File: src/rtl/mdu_pkg.sv
// Shared encodings and timing constants for the iterative multiply/divide unit.
package mdu_pkg;
    localparam int LATENCY = 33;           // start acceptance to done
    localparam int ITERS   = 32;           // radix-2 steps per operation
    localparam int CNT_W   = 5;            // iteration counter width

    typedef enum logic [1:0] {
        OP_MULTU = 2'b00,
        OP_MULT  = 2'b01,
        OP_DIVU  = 2'b10,
        OP_DIV   = 2'b11
    } op_e;

    typedef enum logic [1:0] {
        ST_IDLE = 2'b00,
        ST_CALC = 2'b01,
        ST_FIX  = 2'b10
    } state_e;

    // Two's-complement magnitude when the value is treated as negative.
    function automatic logic [31:0] mag32(input logic [31:0] v, input logic neg);
        return neg ? (~v + 32'd1) : v;
    endfunction
endpackage

File: src/rtl/add_sub32.sv
// 33-bit adder/subtractor shared by the multiply and divide iterations.
// o_cout on a subtract is the "no borrow" flag (i_a >= i_b).
module add_sub32 (
    input  logic [32:0] i_a,
    input  logic [32:0] i_b,
    input  logic        i_sub,
    output logic [32:0] o_sum,
    output logic        o_cout
);
    logic [33:0] w_res;

    assign w_res  = {1'b0, i_a} + {1'b0, (i_sub ? ~i_b : i_b)} + {33'd0, i_sub};
    assign o_sum  = w_res[32:0];
    assign o_cout = w_res[33];
endmodule

File: src/rtl/mult_div_unit.sv
// Iterative MULT/MULTU/DIV/DIVU unit with HI/LO result registers.
// Works on operand magnitudes for 32 cycles, then fixes signs in one cycle.
module mult_div_unit
    import mdu_pkg::*;
#(
    parameter int LATENCY = mdu_pkg::LATENCY
) (
    input  logic        clk,
    input  logic        rst_n,
    input  logic        start,
    input  logic [1:0]  op,
    input  logic [31:0] src_a,
    input  logic [31:0] src_b,
    input  logic        hi_we,
    input  logic        lo_we,
    input  logic [31:0] wdata,
    output logic        busy,
    output logic        done,
    output logic [31:0] hi,
    output logic [31:0] lo
);
    // CALC spans LATENCY-1 cycles; FIX is the last one.
    localparam logic [CNT_W-1:0] LAST_CNT = CNT_W'(LATENCY - 2);

    state_e            r_state, w_state_nxt;
    logic [CNT_W-1:0]  r_cnt;
    logic [1:0]        r_op;
    logic              r_sa, r_sb;      // operand signs (0 for unsigned ops)
    logic [31:0]       r_acc;           // product high half / partial remainder
    logic [31:0]       r_q;             // multiplier->product low / dividend->quotient
    logic [31:0]       r_m;             // multiplicand or divisor magnitude
    logic [31:0]       r_hi, r_lo;
    logic              r_done;

    logic              w_accept, w_calc, w_fix, w_mtx_ok;
    logic              w_is_div;
    logic              w_sa_in, w_sb_in;
    logic [32:0]       w_add_a, w_add_b, w_sum;
    logic              w_cout;
    logic [63:0]       w_prod;
    logic [31:0]       w_quo, w_rem;

    assign w_is_div = r_op[1];
    assign w_sa_in  = op[0] & src_a[31];
    assign w_sb_in  = op[0] & src_b[31];

    // Multiply: acc + (lsb ? multiplicand : 0). Divide: {rem, next dividend bit} - divisor.
    assign w_add_a = w_is_div ? {r_acc, r_q[31]} : {1'b0, r_acc};
    assign w_add_b = (w_is_div || r_q[0]) ? {1'b0, r_m} : 33'd0;

    add_sub32 u_add_sub (
        .i_a    (w_add_a),
        .i_b    (w_add_b),
        .i_sub  (w_is_div),
        .o_sum  (w_sum),
        .o_cout (w_cout)
    );

    // Sign correction; quotient and product take the XOR of the signs,
    // the remainder follows the dividend.
    assign w_prod = (r_sa ^ r_sb) ? (~{r_acc, r_q} + 64'd1) : {r_acc, r_q};
    assign w_quo  = mag32(r_q, r_sa ^ r_sb);
    assign w_rem  = mag32(r_acc, r_sa);

    // State register.
    always_ff @(posedge clk or negedge rst_n) begin
        if (!rst_n) r_state <= ST_IDLE;
        else        r_state <= w_state_nxt;
    end

    // Next-state and control decode.
    always_comb begin
        w_state_nxt = r_state;
        w_accept    = 1'b0;
        w_calc      = 1'b0;
        w_fix       = 1'b0;
        w_mtx_ok    = 1'b0;
        unique case (r_state)
            ST_IDLE: begin
                w_accept = start;
                w_mtx_ok = !start;          // start wins over MTHI/MTLO
                if (start) w_state_nxt = ST_CALC;
            end
            ST_CALC: begin
                w_calc = 1'b1;
                if (r_cnt == LAST_CNT) w_state_nxt = ST_FIX;
            end
            ST_FIX: begin
                w_fix       = 1'b1;
                w_state_nxt = ST_IDLE;
            end
            default: w_state_nxt = ST_IDLE;
        endcase
    end

    // Operand capture and one radix-2 step per CALC cycle.
    always_ff @(posedge clk or negedge rst_n) begin
        if (!rst_n) begin
            r_cnt  <= '0;
            r_op   <= 2'b00;
            r_sa   <= 1'b0;
            r_sb   <= 1'b0;
            r_acc  <= '0;
            r_q    <= '0;
            r_m    <= '0;
            r_done <= 1'b0;
        end else begin
            r_done <= w_fix;
            if (w_accept) begin
                r_op  <= op;
                r_sa  <= w_sa_in;
                r_sb  <= w_sb_in;
                r_cnt <= '0;
                r_acc <= '0;
                r_q   <= op[1] ? mag32(src_a, w_sa_in) : mag32(src_b, w_sb_in);
                r_m   <= op[1] ? mag32(src_b, w_sb_in) : mag32(src_a, w_sa_in);
            end else if (w_calc) begin
                r_cnt <= r_cnt + 1'b1;
                if (w_is_div) begin
                    r_acc <= w_cout ? w_sum[31:0] : w_add_a[31:0];
                    r_q   <= {r_q[30:0], w_cout};
                end else begin
                    r_acc <= w_sum[32:1];
                    r_q   <= {w_sum[0], r_q[31:1]};
                end
            end
        end
    end

    // HI/LO: results land only in FIX; MTHI/MTLO only when idle and not starting.
    always_ff @(posedge clk or negedge rst_n) begin
        if (!rst_n) begin
            r_hi <= '0;
            r_lo <= '0;
        end else if (w_fix) begin
            if (w_is_div) begin
                r_hi <= w_rem;
                r_lo <= (r_m == 32'd0) ? 32'hFFFF_FFFF : w_quo;
            end else begin
                r_hi <= w_prod[63:32];
                r_lo <= w_prod[31:0];
            end
        end else if (w_mtx_ok) begin
            if (hi_we) r_hi <= wdata;
            if (lo_we) r_lo <= wdata;
        end
    end

    assign busy = (r_state != ST_IDLE);
    assign done = r_done;
    assign hi   = r_hi;
    assign lo   = r_lo;
endmodule

File: config.mk
export PLATFORM = asap7
export DESIGN_NAME = mult_div_unit
export DESIGN_NICKNAME = d
export VERILOG_FILES = /design/src/rtl/mdu_pkg.sv /design/src/rtl/add_sub32.sv /design/src/rtl/mult_div_unit.sv
export SDC_FILE = /design/constraint.sdc
export NUM_CORES = 1
export LEC_CHECK = 0
export BUFFER_PORTS_ARGS = -buffer_cell BUFx2_ASAP7_75t_R
export CORE_MARGIN = 1.2
export CORE_UTILIZATION = 36
export CORNER = BC
export CTS_CLUSTER_DIAMETER = 10
export DETAILED_ROUTE_END_ITERATION = 6
export PLACE_DENSITY = 0.6
export SYNTH_ARGS = -nofsm -noshare
export SYNTH_HDL_FRONTEND = slang
export SYNTH_SLANG_ARGS = --single-unit
File: constraint.sdc
# times in ps, capacitances in fF
create_clock -name clk -period 485 [get_ports clk]
set_input_delay 48.5 -clock clk [delete_from_list [all_inputs] [get_ports clk]]
set_output_delay 48.5 -clock clk [all_outputs]
set_load 5 [all_outputs]
File: asap7_excerpts/config.mk
# From asap7/config.mk (excerpt)
# A value set with ?= is a default, which the design's own settings replace.
export DONT_USE_CELLS          = *x1p*_ASAP7* *xp*_ASAP7*
export DONT_USE_CELLS          += SDF* ICG*
export PLACE_DENSITY ?= 0.60
export MIN_ROUTING_LAYER       ?= M2
export MIN_CLK_ROUTING_LAYER   ?= M4
export MAX_ROUTING_LAYER       ?= M7
File: asap7_excerpts/tech.lef
# From asap7/lef/asap7_tech_1x_201209.lef (excerpt)
LAYER M2
  TYPE ROUTING ;
  DIRECTION HORIZONTAL ;
  WIDTH 0.018 ;
  PITCH 0.045 0.036 ;
END M2
LAYER M3
  TYPE ROUTING ;
  DIRECTION VERTICAL ;
  PITCH 0.036 ;
  WIDTH 0.018 ;
END M3
LAYER M4
  TYPE ROUTING ;
  DIRECTION HORIZONTAL ;
  PITCH 0.048 ;
  WIDTH 0.024 ;
END M4
LAYER M5
  TYPE ROUTING ;
  DIRECTION VERTICAL ;
  PITCH 0.048 ;
  WIDTH 0.024 ;
END M5
LAYER M6
  TYPE ROUTING ;
  DIRECTION HORIZONTAL ;
  PITCH 0.064 ;
  WIDTH 0.032 ;
END M6
LAYER M7
  TYPE ROUTING ;
  DIRECTION VERTICAL ;
  PITCH 0.064 ;
  WIDTH 0.032 ;
  TYPE ROUTING ;
  DIRECTION VERTICAL ;
END M7
# From asap7/lef/asap7sc7p5t_28_R_1x_220121a.lef (excerpt)
SITE asap7sc7p5t
  CLASS CORE ;
  SIZE 0.054 BY 0.270 ;
END asap7sc7p5t
File: asap7_excerpts/setRC.tcl
# From asap7/setRC.tcl (excerpt)
# kohm/um and fF/um, for estimates until the routed wires are extracted.
set_layer_rc -layer M2 -resistance 4.62311E-02 -capacitance 1.84542E-01
set_layer_rc -layer M3 -resistance 3.63251E-02 -capacitance 1.53955E-01
set_layer_rc -layer M4 -resistance 2.03083E-02 -capacitance 1.89434E-01
set_layer_rc -layer M5 -resistance 1.93005E-02 -capacitance 1.71593E-01
set_layer_rc -layer M6 -resistance 1.18619E-02 -capacitance 1.76146E-01
set_layer_rc -layer M7 -resistance 1.25311E-02 -capacitance 1.47030E-01
set_wire_rc -signal -resistance 3.23151E-02 -capacitance 1.73323E-01
set_wire_rc -clock -resistance 5.13971E-02 -capacitance 1.44549E-01
File: asap7_excerpts/cells.lib
/* Parts of the Liberty data used for synthesis and timing (excerpt, values as in the source).
   Cells: for some kinds of gate, the type with the most instances after synthesis. Some cells of
   the worst setup path after layout are included. Delay tables are given for some arcs of that
   path, cut to the rows and columns near its slews and loads. Where several tables fit an arc's
   edges, the slowest sets its delay; tables that set no delay on this path are left out. Units and
   nominal conditions, the same in each file, are given once. Everything else is left out. */
/* asap7/lib/NLDM/asap7sc7p5t_AO_RVT_FF_nldm_211120.lib.gz */
library (asap7sc7p5t_AO_RVT_FF_nldm_211120) {
  delay_model : table_lookup;
  capacitive_load_unit (1,ff);
  leakage_power_unit : "1pW";
  time_unit : "1ps";
  voltage_unit : "1V";
  nom_temperature : 0;
  nom_voltage : 0.77;
  operating_conditions (PVT_0P77V_0C) {
    process : 1;
    temperature : 0;
    voltage : 0.77;
  }
  lu_table_template (delay_template_7x7_x1) {
    variable_1 : input_net_transition;
    variable_2 : total_output_net_capacitance;
  }
  cell (AO21x1_ASAP7_75t_R) {
    area : 0.08748;
    leakage_power () {
      value : 82.0151;
    }
    pin (Y) {
      direction : output;
      function : "(A1 * A2) + (B)";
    }
    pin (A1) {
      direction : input;
      capacitance : 0.620008;
      rise_capacitance : 0.620008;
      fall_capacitance : 0.611597;
    }
    pin (A2) {
      direction : input;
      capacitance : 0.634173;
      rise_capacitance : 0.634173;
      fall_capacitance : 0.634001;
    }
    pin (B) {
      direction : input;
      capacitance : 0.634463;
      rise_capacitance : 0.626818;
      fall_capacitance : 0.634463;
    }
  }
  cell (AO22x1_ASAP7_75t_R) {
    area : 0.13122;
    pin (Y) {
      direction : output;
      function : "(A1 * A2) + (B1 * B2)";
      timing () {
        related_pin : "B1";
        timing_sense : positive_unate;
        timing_type : combinational;
        when : "(!A1 * A2 * B2)";
        cell_fall (delay_template_7x7_x1) {
          index_1 ("5, 10, 20");
          index_2 ("0.72, 1.44, 2.88");
          values ( \
            "17.9028, 20.2715, 24.2617", \
            "19.3033, 21.6672, 25.6709", \
            "22.463, 24.8038, 28.7521" \
          );
        }
      }
    }
    pin (A1) {
      direction : input;
      capacitance : 0.415121;
      rise_capacitance : 0.415121;
      fall_capacitance : 0.414887;
    }
    pin (A2) {
      direction : input;
      capacitance : 0.451093;
      rise_capacitance : 0.445555;
      fall_capacitance : 0.451093;
    }
    pin (B1) {
      direction : input;
      capacitance : 0.439486;
      rise_capacitance : 0.439486;
      fall_capacitance : 0.434294;
    }
    pin (B2) {
      direction : input;
      capacitance : 0.466129;
      rise_capacitance : 0.466129;
      fall_capacitance : 0.465552;
    }
  }
}
/* asap7/lib/NLDM/asap7sc7p5t_INVBUF_RVT_FF_nldm_220122.lib.gz */
library (asap7sc7p5t_INVBUF_RVT_FF_nldm_211120) {
  lu_table_template (delay_template_7x7_x1) {
    variable_1 : input_net_transition;
    variable_2 : total_output_net_capacitance;
  }
  cell (BUFx2_ASAP7_75t_R) {
    area : 0.0729;
    leakage_power () {
      value : 86.9786;
    }
    pin (Y) {
      direction : output;
      function : "A";
    }
    pin (A) {
      direction : input;
      capacitance : 0.577042;
      rise_capacitance : 0.577042;
      fall_capacitance : 0.576706;
    }
  }
  cell (BUFx6f_ASAP7_75t_R) {
    area : 0.1458;
    pin (Y) {
      direction : output;
      function : "A";
      timing () {
        related_pin : "A";
        timing_sense : positive_unate;
        timing_type : combinational;
        cell_fall (delay_template_7x7_x1) {
          index_1 ("40, 80");
          index_2 ("23.04, 46.08");
          values ( \
            "30.38, 39.6808", \
            "37.1106, 46.4456" \
          );
        }
      }
    }
    pin (A) {
      direction : input;
      capacitance : 1.33316;
      rise_capacitance : 1.33316;
      fall_capacitance : 1.32962;
    }
  }
  cell (INVx4_ASAP7_75t_R) {
    area : 0.08748;
    pin (Y) {
      direction : output;
      function : "!A";
      timing () {
        related_pin : "A";
        timing_sense : negative_unate;
        timing_type : combinational;
        cell_fall (delay_template_7x7_x1) {
          index_1 ("10, 20, 40");
          index_2 ("11.52, 23.04, 46.08, 92.16");
          values ( \
            "11.2904, 18.0819, 31.5197, 58.4424", \
            "14.2799, 21.2275, 34.5798, 61.6014", \
            "18.5092, 27.2137, 41.056, 68.0348" \
          );
        }
      }
    }
    pin (A) {
      direction : input;
      capacitance : 2.5933;
      rise_capacitance : 2.5933;
      fall_capacitance : 2.58961;
    }
  }
}
/* asap7/lib/NLDM/asap7sc7p5t_OA_RVT_FF_nldm_211120.lib.gz */
library (asap7sc7p5t_OA_RVT_FF_nldm_211120) {
  lu_table_template (delay_template_7x7_x1) {
    variable_1 : input_net_transition;
    variable_2 : total_output_net_capacitance;
  }
  cell (OA21x2_ASAP7_75t_R) {
    area : 0.10206;
    leakage_power () {
      value : 118.393;
    }
    pin (Y) {
      direction : output;
      function : "(A1 * B) + (A2 * B)";
    }
    pin (A1) {
      direction : input;
      capacitance : 0.618357;
      rise_capacitance : 0.61012;
      fall_capacitance : 0.618357;
    }
    pin (A2) {
      direction : input;
      capacitance : 0.64849;
      rise_capacitance : 0.64849;
      fall_capacitance : 0.648421;
    }
    pin (B) {
      direction : input;
      capacitance : 0.636321;
      rise_capacitance : 0.636321;
      fall_capacitance : 0.629252;
    }
  }
  cell (OA221x2_ASAP7_75t_R) {
    area : 0.23328;
    pin (Y) {
      direction : output;
      function : "(A1 * B1 * C) + (A1 * B2 * C) + (A2 * B1 * C) + (A2 * B2 * C)";
      timing () {
        related_pin : "B1";
        timing_sense : positive_unate;
        timing_type : combinational;
        when : "(A1 * !A2 * !B2 * C)";
        cell_fall (delay_template_7x7_x1) {
          index_1 ("5, 10, 20, 40");
          index_2 ("1.44, 2.88, 5.76");
          values ( \
            "22.5853, 25.3922, 29.9167", \
            "23.6221, 26.4267, 30.9496", \
            "25.8283, 28.6245, 33.1456", \
            "30.0889, 32.9291, 37.5038" \
          );
        }
      }
    }
    pin (A1) {
      direction : input;
      capacitance : 0.961795;
      rise_capacitance : 0.961795;
      fall_capacitance : 0.953844;
    }
    pin (A2) {
      direction : input;
      capacitance : 1.02501;
      rise_capacitance : 1.02501;
      fall_capacitance : 1.00875;
    }
    pin (B1) {
      direction : input;
      capacitance : 0.942725;
      rise_capacitance : 0.942725;
      fall_capacitance : 0.935752;
    }
    pin (B2) {
      direction : input;
      capacitance : 1.00898;
      rise_capacitance : 1.00898;
      fall_capacitance : 0.994162;
    }
    pin (C) {
      direction : input;
      capacitance : 0.985599;
      rise_capacitance : 0.983979;
      fall_capacitance : 0.985599;
    }
  }
}
/* asap7/lib/NLDM/asap7sc7p5t_SIMPLE_RVT_FF_nldm_211120.lib.gz */
library (asap7sc7p5t_SIMPLE_RVT_FF_nldm_250407) {
  lu_table_template (delay_template_7x7) {
    variable_1 : input_net_transition;
    variable_2 : total_output_net_capacitance;
  }
  cell (AND2x2_ASAP7_75t_R) {
    area : 0.08748;
    cell_leakage_power : 91.3895;
    leakage_power () {
      value : 91.3895;
    }
    pin (Y) {
      direction : output;
      function : "(A * B)";
      timing () {
        related_pin : "B";
        timing_sense : positive_unate;
        timing_type : combinational;
        cell_fall (delay_template_7x7) {
          index_1 ("40, 80");
          index_2 ("1.44, 2.88");
          values ( \
            "23.5796, 25.9486", \
            "30.38, 32.9329" \
          );
        }
      }
    }
    pin (A) {
      direction : input;
      capacitance : 0.565527;
      rise_capacitance : 0.565527;
      fall_capacitance : 0.554236;
    }
    pin (B) {
      direction : input;
      capacitance : 0.577011;
      rise_capacitance : 0.576139;
      fall_capacitance : 0.577011;
    }
  }
  cell (OR3x1_ASAP7_75t_R) {
    area : 0.08748;
    pin (Y) {
      direction : output;
      function : "(A) + (B) + (C)";
      timing () {
        related_pin : "C";
        timing_sense : positive_unate;
        timing_type : combinational;
        cell_fall (delay_template_7x7) {
          index_1 ("5, 10, 20");
          index_2 ("0.72, 1.44");
          values ( \
            "19.7481, 22.3152", \
            "20.6325, 23.1986", \
            "22.3352, 24.8895" \
          );
        }
      }
    }
    pin (A) {
      direction : input;
      capacitance : 0.653695;
      rise_capacitance : 0.653695;
      fall_capacitance : 0.652467;
    }
    pin (B) {
      direction : input;
      capacitance : 0.613187;
      rise_capacitance : 0.60146;
      fall_capacitance : 0.613187;
    }
    pin (C) {
      direction : input;
      capacitance : 0.646268;
      rise_capacitance : 0.633163;
      fall_capacitance : 0.646268;
    }
  }
}
/* asap7/lib/NLDM/asap7sc7p5t_SEQ_RVT_FF_nldm_220123.lib */
library (asap7sc7p5t_SEQ_RVT_FF_nldm_220123) {
  lu_table_template (delay_template_7x7) {
    variable_1 : input_net_transition;
    variable_2 : total_output_net_capacitance;
  }
  cell (DFFASRHQNx1_ASAP7_75t_R) {
    area : 0.37908;
    leakage_power () {
      value : 190.671;
    }
    pin (QN) {
      direction : output;
      function : "IQN";
      timing () {
        related_pin : "CLK";
        timing_sense : non_unate;
        timing_type : rising_edge;
        cell_rise (delay_template_7x7) {
          index_1 ("10, 20");
          index_2 ("2.88, 5.76, 11.52");
          values ( \
            "47.8334, 57.5094, 74.0094", \
            "50.5411, 60.2201, 76.7139" \
          );
        }
      }
    }
    pin (CLK) {
      direction : input;
      capacitance : 0.503152;
      rise_capacitance : 0.503152;
      fall_capacitance : 0.502958;
    }
    pin (D) {
      direction : input;
      capacitance : 0.623429;
      rise_capacitance : 0.623429;
      fall_capacitance : 0.620511;
    }
    pin (RESETN) {
      direction : input;
      capacitance : 0.802909;
      rise_capacitance : 0.802909;
      fall_capacitance : 0.800303;
    }
    pin (SETN) {
      direction : input;
      capacitance : 1.16446;
      rise_capacitance : 1.16211;
      fall_capacitance : 1.16446;
    }
    ff (IQN,IQNN) {
      clear : "!SETN";
      clocked_on : "CLK";
      next_state : "!D";
      preset : "!RESETN";
    }
  }
}
* The excerpt's cells in the synthesized netlist *
cells by type
  library cell                   count  area of all instances (µm²)
  AO21x1                         226    19.770
  DFFASRHQNx1                    171    64.823
  OA21x2                         166    16.942
  BUFx2                          166    12.101
  AND2x2                         163    14.259
  OR3x1                          111    9.710
  AO22x1                         16     2.100
  BUFx6f                         8      1.166
  OA221x2                        2      0.467
  types not in the excerpt (42)  1,087  120.679
  total                          2,116  262.017

* Cell delays on the worst setup path of the routed design *
Extracted parasitics: loads include the wires, and delays are computed at the effective capacitance, not at the whole load.

launch
  kind = flip-flop to flip-flop
  clock arrival at the launching flip-flop = 66.9 ps

arcs
  library cell  arc        transitions   input wire delay (ps)  input transition (ps)  output load (fF)  arc delay (ps)
  DFFASRHQNx1   CLK to QN  rise to rise  0.0                    10.4                   3.98              51.5
  INVx4         A to Y     rise to fall  0.2                    34.6                   40.59             29.1
  BUFx6f        A to Y     fall to fall  8.0                    67.6                   31.84             32.7
  OR3x1         A to Y     fall to fall  13.4                   53.7                   2.31              34.0
  AO22x1        B1 to Y    fall to fall  0.3                    17.7                   1.28              23.5
  OA211x2       A1 to Y    fall to fall  0.1                    10.9                   3.74              27.5
  OA221x2       B1 to Y    fall to fall  0.6                    17.6                   2.11              26.6
  OR2x2         B to Y     fall to fall  0.1                    11.8                   0.67              17.0
  OA211x2       B to Y     fall to fall  0.0                    6.1                    6.37              33.9
  OR2x2         A to Y     fall to fall  0.6                    24.0                   17.64             40.1
  AND2x2        B to Y     fall to fall  2.8                    52.6                   0.77              24.6
  OR3x1         C to Y     fall to fall  0.1                    7.1                    0.69              20.0
  AO32x1        B1 to Y    fall to fall  0.1                    8.9                    0.66              21.2

at the end point
  data arrival time = 474.7 ps
  required time = 538.3 ps
  setup slack = 63.6 ps

==> flow_summary_export.csv <==
group,metric,value,unit
timing,post-route-period-util,86.9,%
cells_and_area,final_net_count,2443,
critical_path,max_stage_delay,52,ps
timing,rsz0062_at_grt,"no",
route,wire_per_inst,2.98,µm
route,drt-m2-wl,3050,µm
route,vias,21801,
critical_path,slowest_stage,"DFFASRHQNx1",
place,io_buffers,168,
floorplan,fp.coreArea,719,µm²
clock_network,clock_latency,68,ps
place,gp_congestion,0.592,
hold_path,min_path_type,"in -> async",
clock_network,cts_setup_buffers,0,
critical_path,worstReg2RegEnd,"r_acc[8]",
clock_network,clock-sinks,171,
power_and_ir_drop,vdd_ir_drop_max,7.72,mV
critical_path,r2r_cells,12,
synthesis,synth-simple-area-share,23.3,%
grt,grt_pass1_vias,18641,
timing,hold_viol,0,
timing,fin_tns_setup,0,ps
grt,grt_pass1_wl,11300,µm
grt,grtUsageTotal,10.5,%
route,drtIter0Drc,683,
grt,gr-total-overflow,0,
critical_path,critPathMaxFanout,42,
floorplan,io_pins,169,
synthesis,syn_avg_cell_area,0.124,µm²
synthesis,netlist_area,262,µm²
route,dr_wl_m3,3690,µm
synthesis,synth-seq-cells,171,
power_and_ir_drop,p_leak,0.168,µW
synthesis,synth_fa_ha_area_share,0.428,%
route,wirelength,7750,µm
job,drv_cap,0,
critical_path,reg2reg_from,"r_op[1]",
critical_path,crit_path_end_kind,"register",
cells_and_area,fillers,3634,
synthesis,ys_seq_area_share,24.7,%
power_and_ir_drop,powerDensity,26600,mW/mm²
cells_and_area,drive_gt1_share,40.9,%
place,dp_hpwl,6130,µm
route,first_pass_iters,4,
floorplan,fp.dieH,29.4,µm
synthesis,synth_cell_types,51,
synthesis,yosysWarnings,1,
floorplan,die_x,29.4,µm
cells_and_area,regArea,64.8,µm²
timing,slew_headroom,40.0,%
synthesis,synth_comb_area_leader,"compound AO/OA/AOI/OAI gates",
cells_and_area,area_delta_synth_final,9.44,%
synthesis,synth_xor_xnor_area_share,11.4,%
critical_path,crit_path_cell_trace,"INVx4 > BUFx6f > OR3x1 > AO22x1 > OA211x2 > OA221x2 > OR2x2 > OA211x2 > OR2x2 > AND2x2 > OR3x1 > AO32x1",
critical_path,reg2reg_slack,64,ps
timing,worst_clock_skew,11.6,ps
critical_path,startpoint,"r_op[1]",
clock_network,cts-hold-fix-buffers,21,
clock_network,h-tree-depth,4,
critical_path,startpoint_type,"register",
cells_and_area,multi_input_area,176,µm²
critical_path,required,538,ps
clock_network,cts_buffers,17,
route,drcViolationCount,0,
synthesis,synth_cells,2116,
synthesis,synth_compound_area_share,32.0,%
grt,grt_start_max_net_pins,67,
clock_network,cts_tree,"built",
cells_and_area,post-route-util,39.9,%
floorplan,start_util,36.5,%
outcome,status,"finished clean",
cells_and_area,diodes,0,
clock_network,clk_pin_slew_worst_paths,11,ps
critical_path,crit_type,"reg -> reg",
floorplan,rows,99,
timing,setup_viol,0,
route,dr_wl_m4,862,µm
critical_path,crit_arrival,475,ps
timing,worst_pin_slew,192,ps
clock_network,cts_resized,0,
timing,min_period,421,ps
timing,fmax,2370,MHz
route,final_antenna_net_count,0,
route,viasPerCell,8.39,
clock_network,root_buffer,"BUFx8",
clock_network,clockBufferDepth,2,
timing,final-max-slew-violation-count,0,
floorplan,die_area,863,µm²
[power breakdown]
part           switching (µW)  leakage (µW)  total, µW  internal, µW
sequential                544        0.0202       1500           958
combinational            2610         0.141       5500          2890
clock                     250       0.00692        630           380
[metal layers]
layer / track usage (%) / vias up / part of all wire [%]
M4: 3.16 / 146 / 11
M3: 20.5 / 1578 / 48
M6: 0 / 0 / 0
M7: 0 / - / 0
M1: - / 7782 / -
M5: 2.05 / 2 / 2.0
M2: 25.6 / 12293 / 39
[cell usage in the layout (no fill, tap or decap), drive strengths merged, types with 2 or more instances in the layout]
| cell | instances |
|---|---|
| OR5 | 8 |
| AND2 | 163 |
| OA222 | 13 |
| AO22 | 17 |
| OA21 | 166 |
| OAI21 | 36 |
| AO211 | 4 |
| AOI211 | 14 |
| NAND2 | 133 |
| OA31 | 3 |
| AOI22 | 9 |
| AO221 | 38 |
| OR3 | 113 |
| TIEHI | 171 |
| AND3 | 67 |
| AO222 | 6 |
| OA22 | 6 |
| OR4 | 15 |
| OA221 | 2 |
| MAJ | 7 |
| CKINVDC | 2 |
| AND4 | 37 |
| NOR2 | 53 |
| AND5 | 14 |
| XNOR2 | 139 |
| AO31 | 2 |
| XOR2 | 48 |
| OA211 | 92 |
| OAI22 | 10 |
| DFFASRHQN | 171 |
| NOR3 | 14 |
| AO32 | 32 |
| OR2 | 46 |
| INV | 155 |
| BUF | 243 |
| AO21 | 227 |
| AOI21 | 70 |
[registers in the layout (all words and copies together), names as in the netlist]
signal,count
done,1
hi,32
lo,32
r_acc,32
r_cnt,5
r_m,32
r_op,1
r_q,32
r_sa,1
r_sb,1
r_state,2
[critical path, delay by kind of cell (launching register included)]
kind	cells	cell delay (ps)
and+or+nand+nor	5	136
AOI/OAI and AO/OA	5	133
buffers and inverters	2	62
DFF	1	52
[per-stage QoR]
step | hold WS, ps | setup WS (ps) | cell area [µm²] | power (µW) | std cells
finish | 1.99 | 63.6 | 287 | 7630 | 2599
global route | 0.543 | 50.8 | 287 | 7850 | 2599
global placement | 47.8 | 79.1 | 278 | 6920 | 2547
floorplan | 31.6 | 127 | 269 | 6290 | 2286
detailed placement | 47.7 | 76.6 | 278 | 6950 | 2547
CTS | 1.33 | 58.4 | 287 | 7590 | 2599
[synthesized netlist by cell type, drive strengths merged]
master | count | area share, %
OR3 | 113 | 3.8
BUF | 187 | 5.6
OA31 | 3 | 0.25
OR4 | 15 | 0.58
FA | 1 | 0.078
AO32 | 32 | 1.4
AOI22 | 9 | 0.50
AO222 | 6 | 0.40
AO31 | 2 | 0.18
AO22 | 17 | 0.86
OR5 | 8 | 0.36
OA221 | 2 | 0.18
NAND2 | 133 | 4.4
XOR2 | 48 | 2.9
AOI211 | 14 | 0.93
XNOR2 | 139 | 8.5
AND5 | 14 | 0.76
TIEHI | 1 | 0.017
OA22 | 6 | 0.33
NAND3 | 1 | 0.061
DFFASRHQN | 171 | 25
AO33 | 1 | 0.056
OA33 | 1 | 0.056
AO211 | 4 | 0.36
NOR3 | 14 | 0.91
NOR2 | 53 | 1.8
OA211 | 92 | 4.1
OAI22 | 10 | 0.56
AND4 | 37 | 1.4
AO221 | 38 | 2.1
AOI221 | 1 | 0.078
OA21 | 166 | 6.5
OR2 | 46 | 1.5
MAJ | 7 | 0.35
INV | 148 | 2.5
AOI21 | 70 | 3.1
AO21 | 227 | 7.6
AND3 | 67 | 2.2
OAI21 | 36 | 1.6
OA222 | 13 | 0.87
AND2 | 163 | 5.4
[logic make-up after synthesis]
| group | after synthesis |
|---|---|
| and+or+nand+nor | 664 |
| other | 1 |
| AOI/OAI and AO/OA | 750 |
| xor gates and xnor gates | 187 |
| buffers and inverters | 335 |
| DFF | 171 |
| adders and majority gates | 8 |
[final cells by class]
class / instances / share of cell area, %
multi-input combinational: 1609 / 61.4
sequential: 171 / 22.6
timing repair buffer: 221 / 5.95
tie: 171 / 2.61
tap: 248 / 2.52
inverter: 148 / 2.28
clock buffer: 22 / 2.16
clock inverter: 9 / 0.473
[worst max-delay path by stage]
stage                            to  slack (ps)
after floorplan           r_acc[30]         127
after global placement     r_acc[7]          79
after detailed placement   r_acc[8]          77
after CTS                  r_acc[8]          58
after global routing       r_acc[7]          51
final                      r_acc[8]          64
No activity file was read; power rests on OpenSTA's default activity.
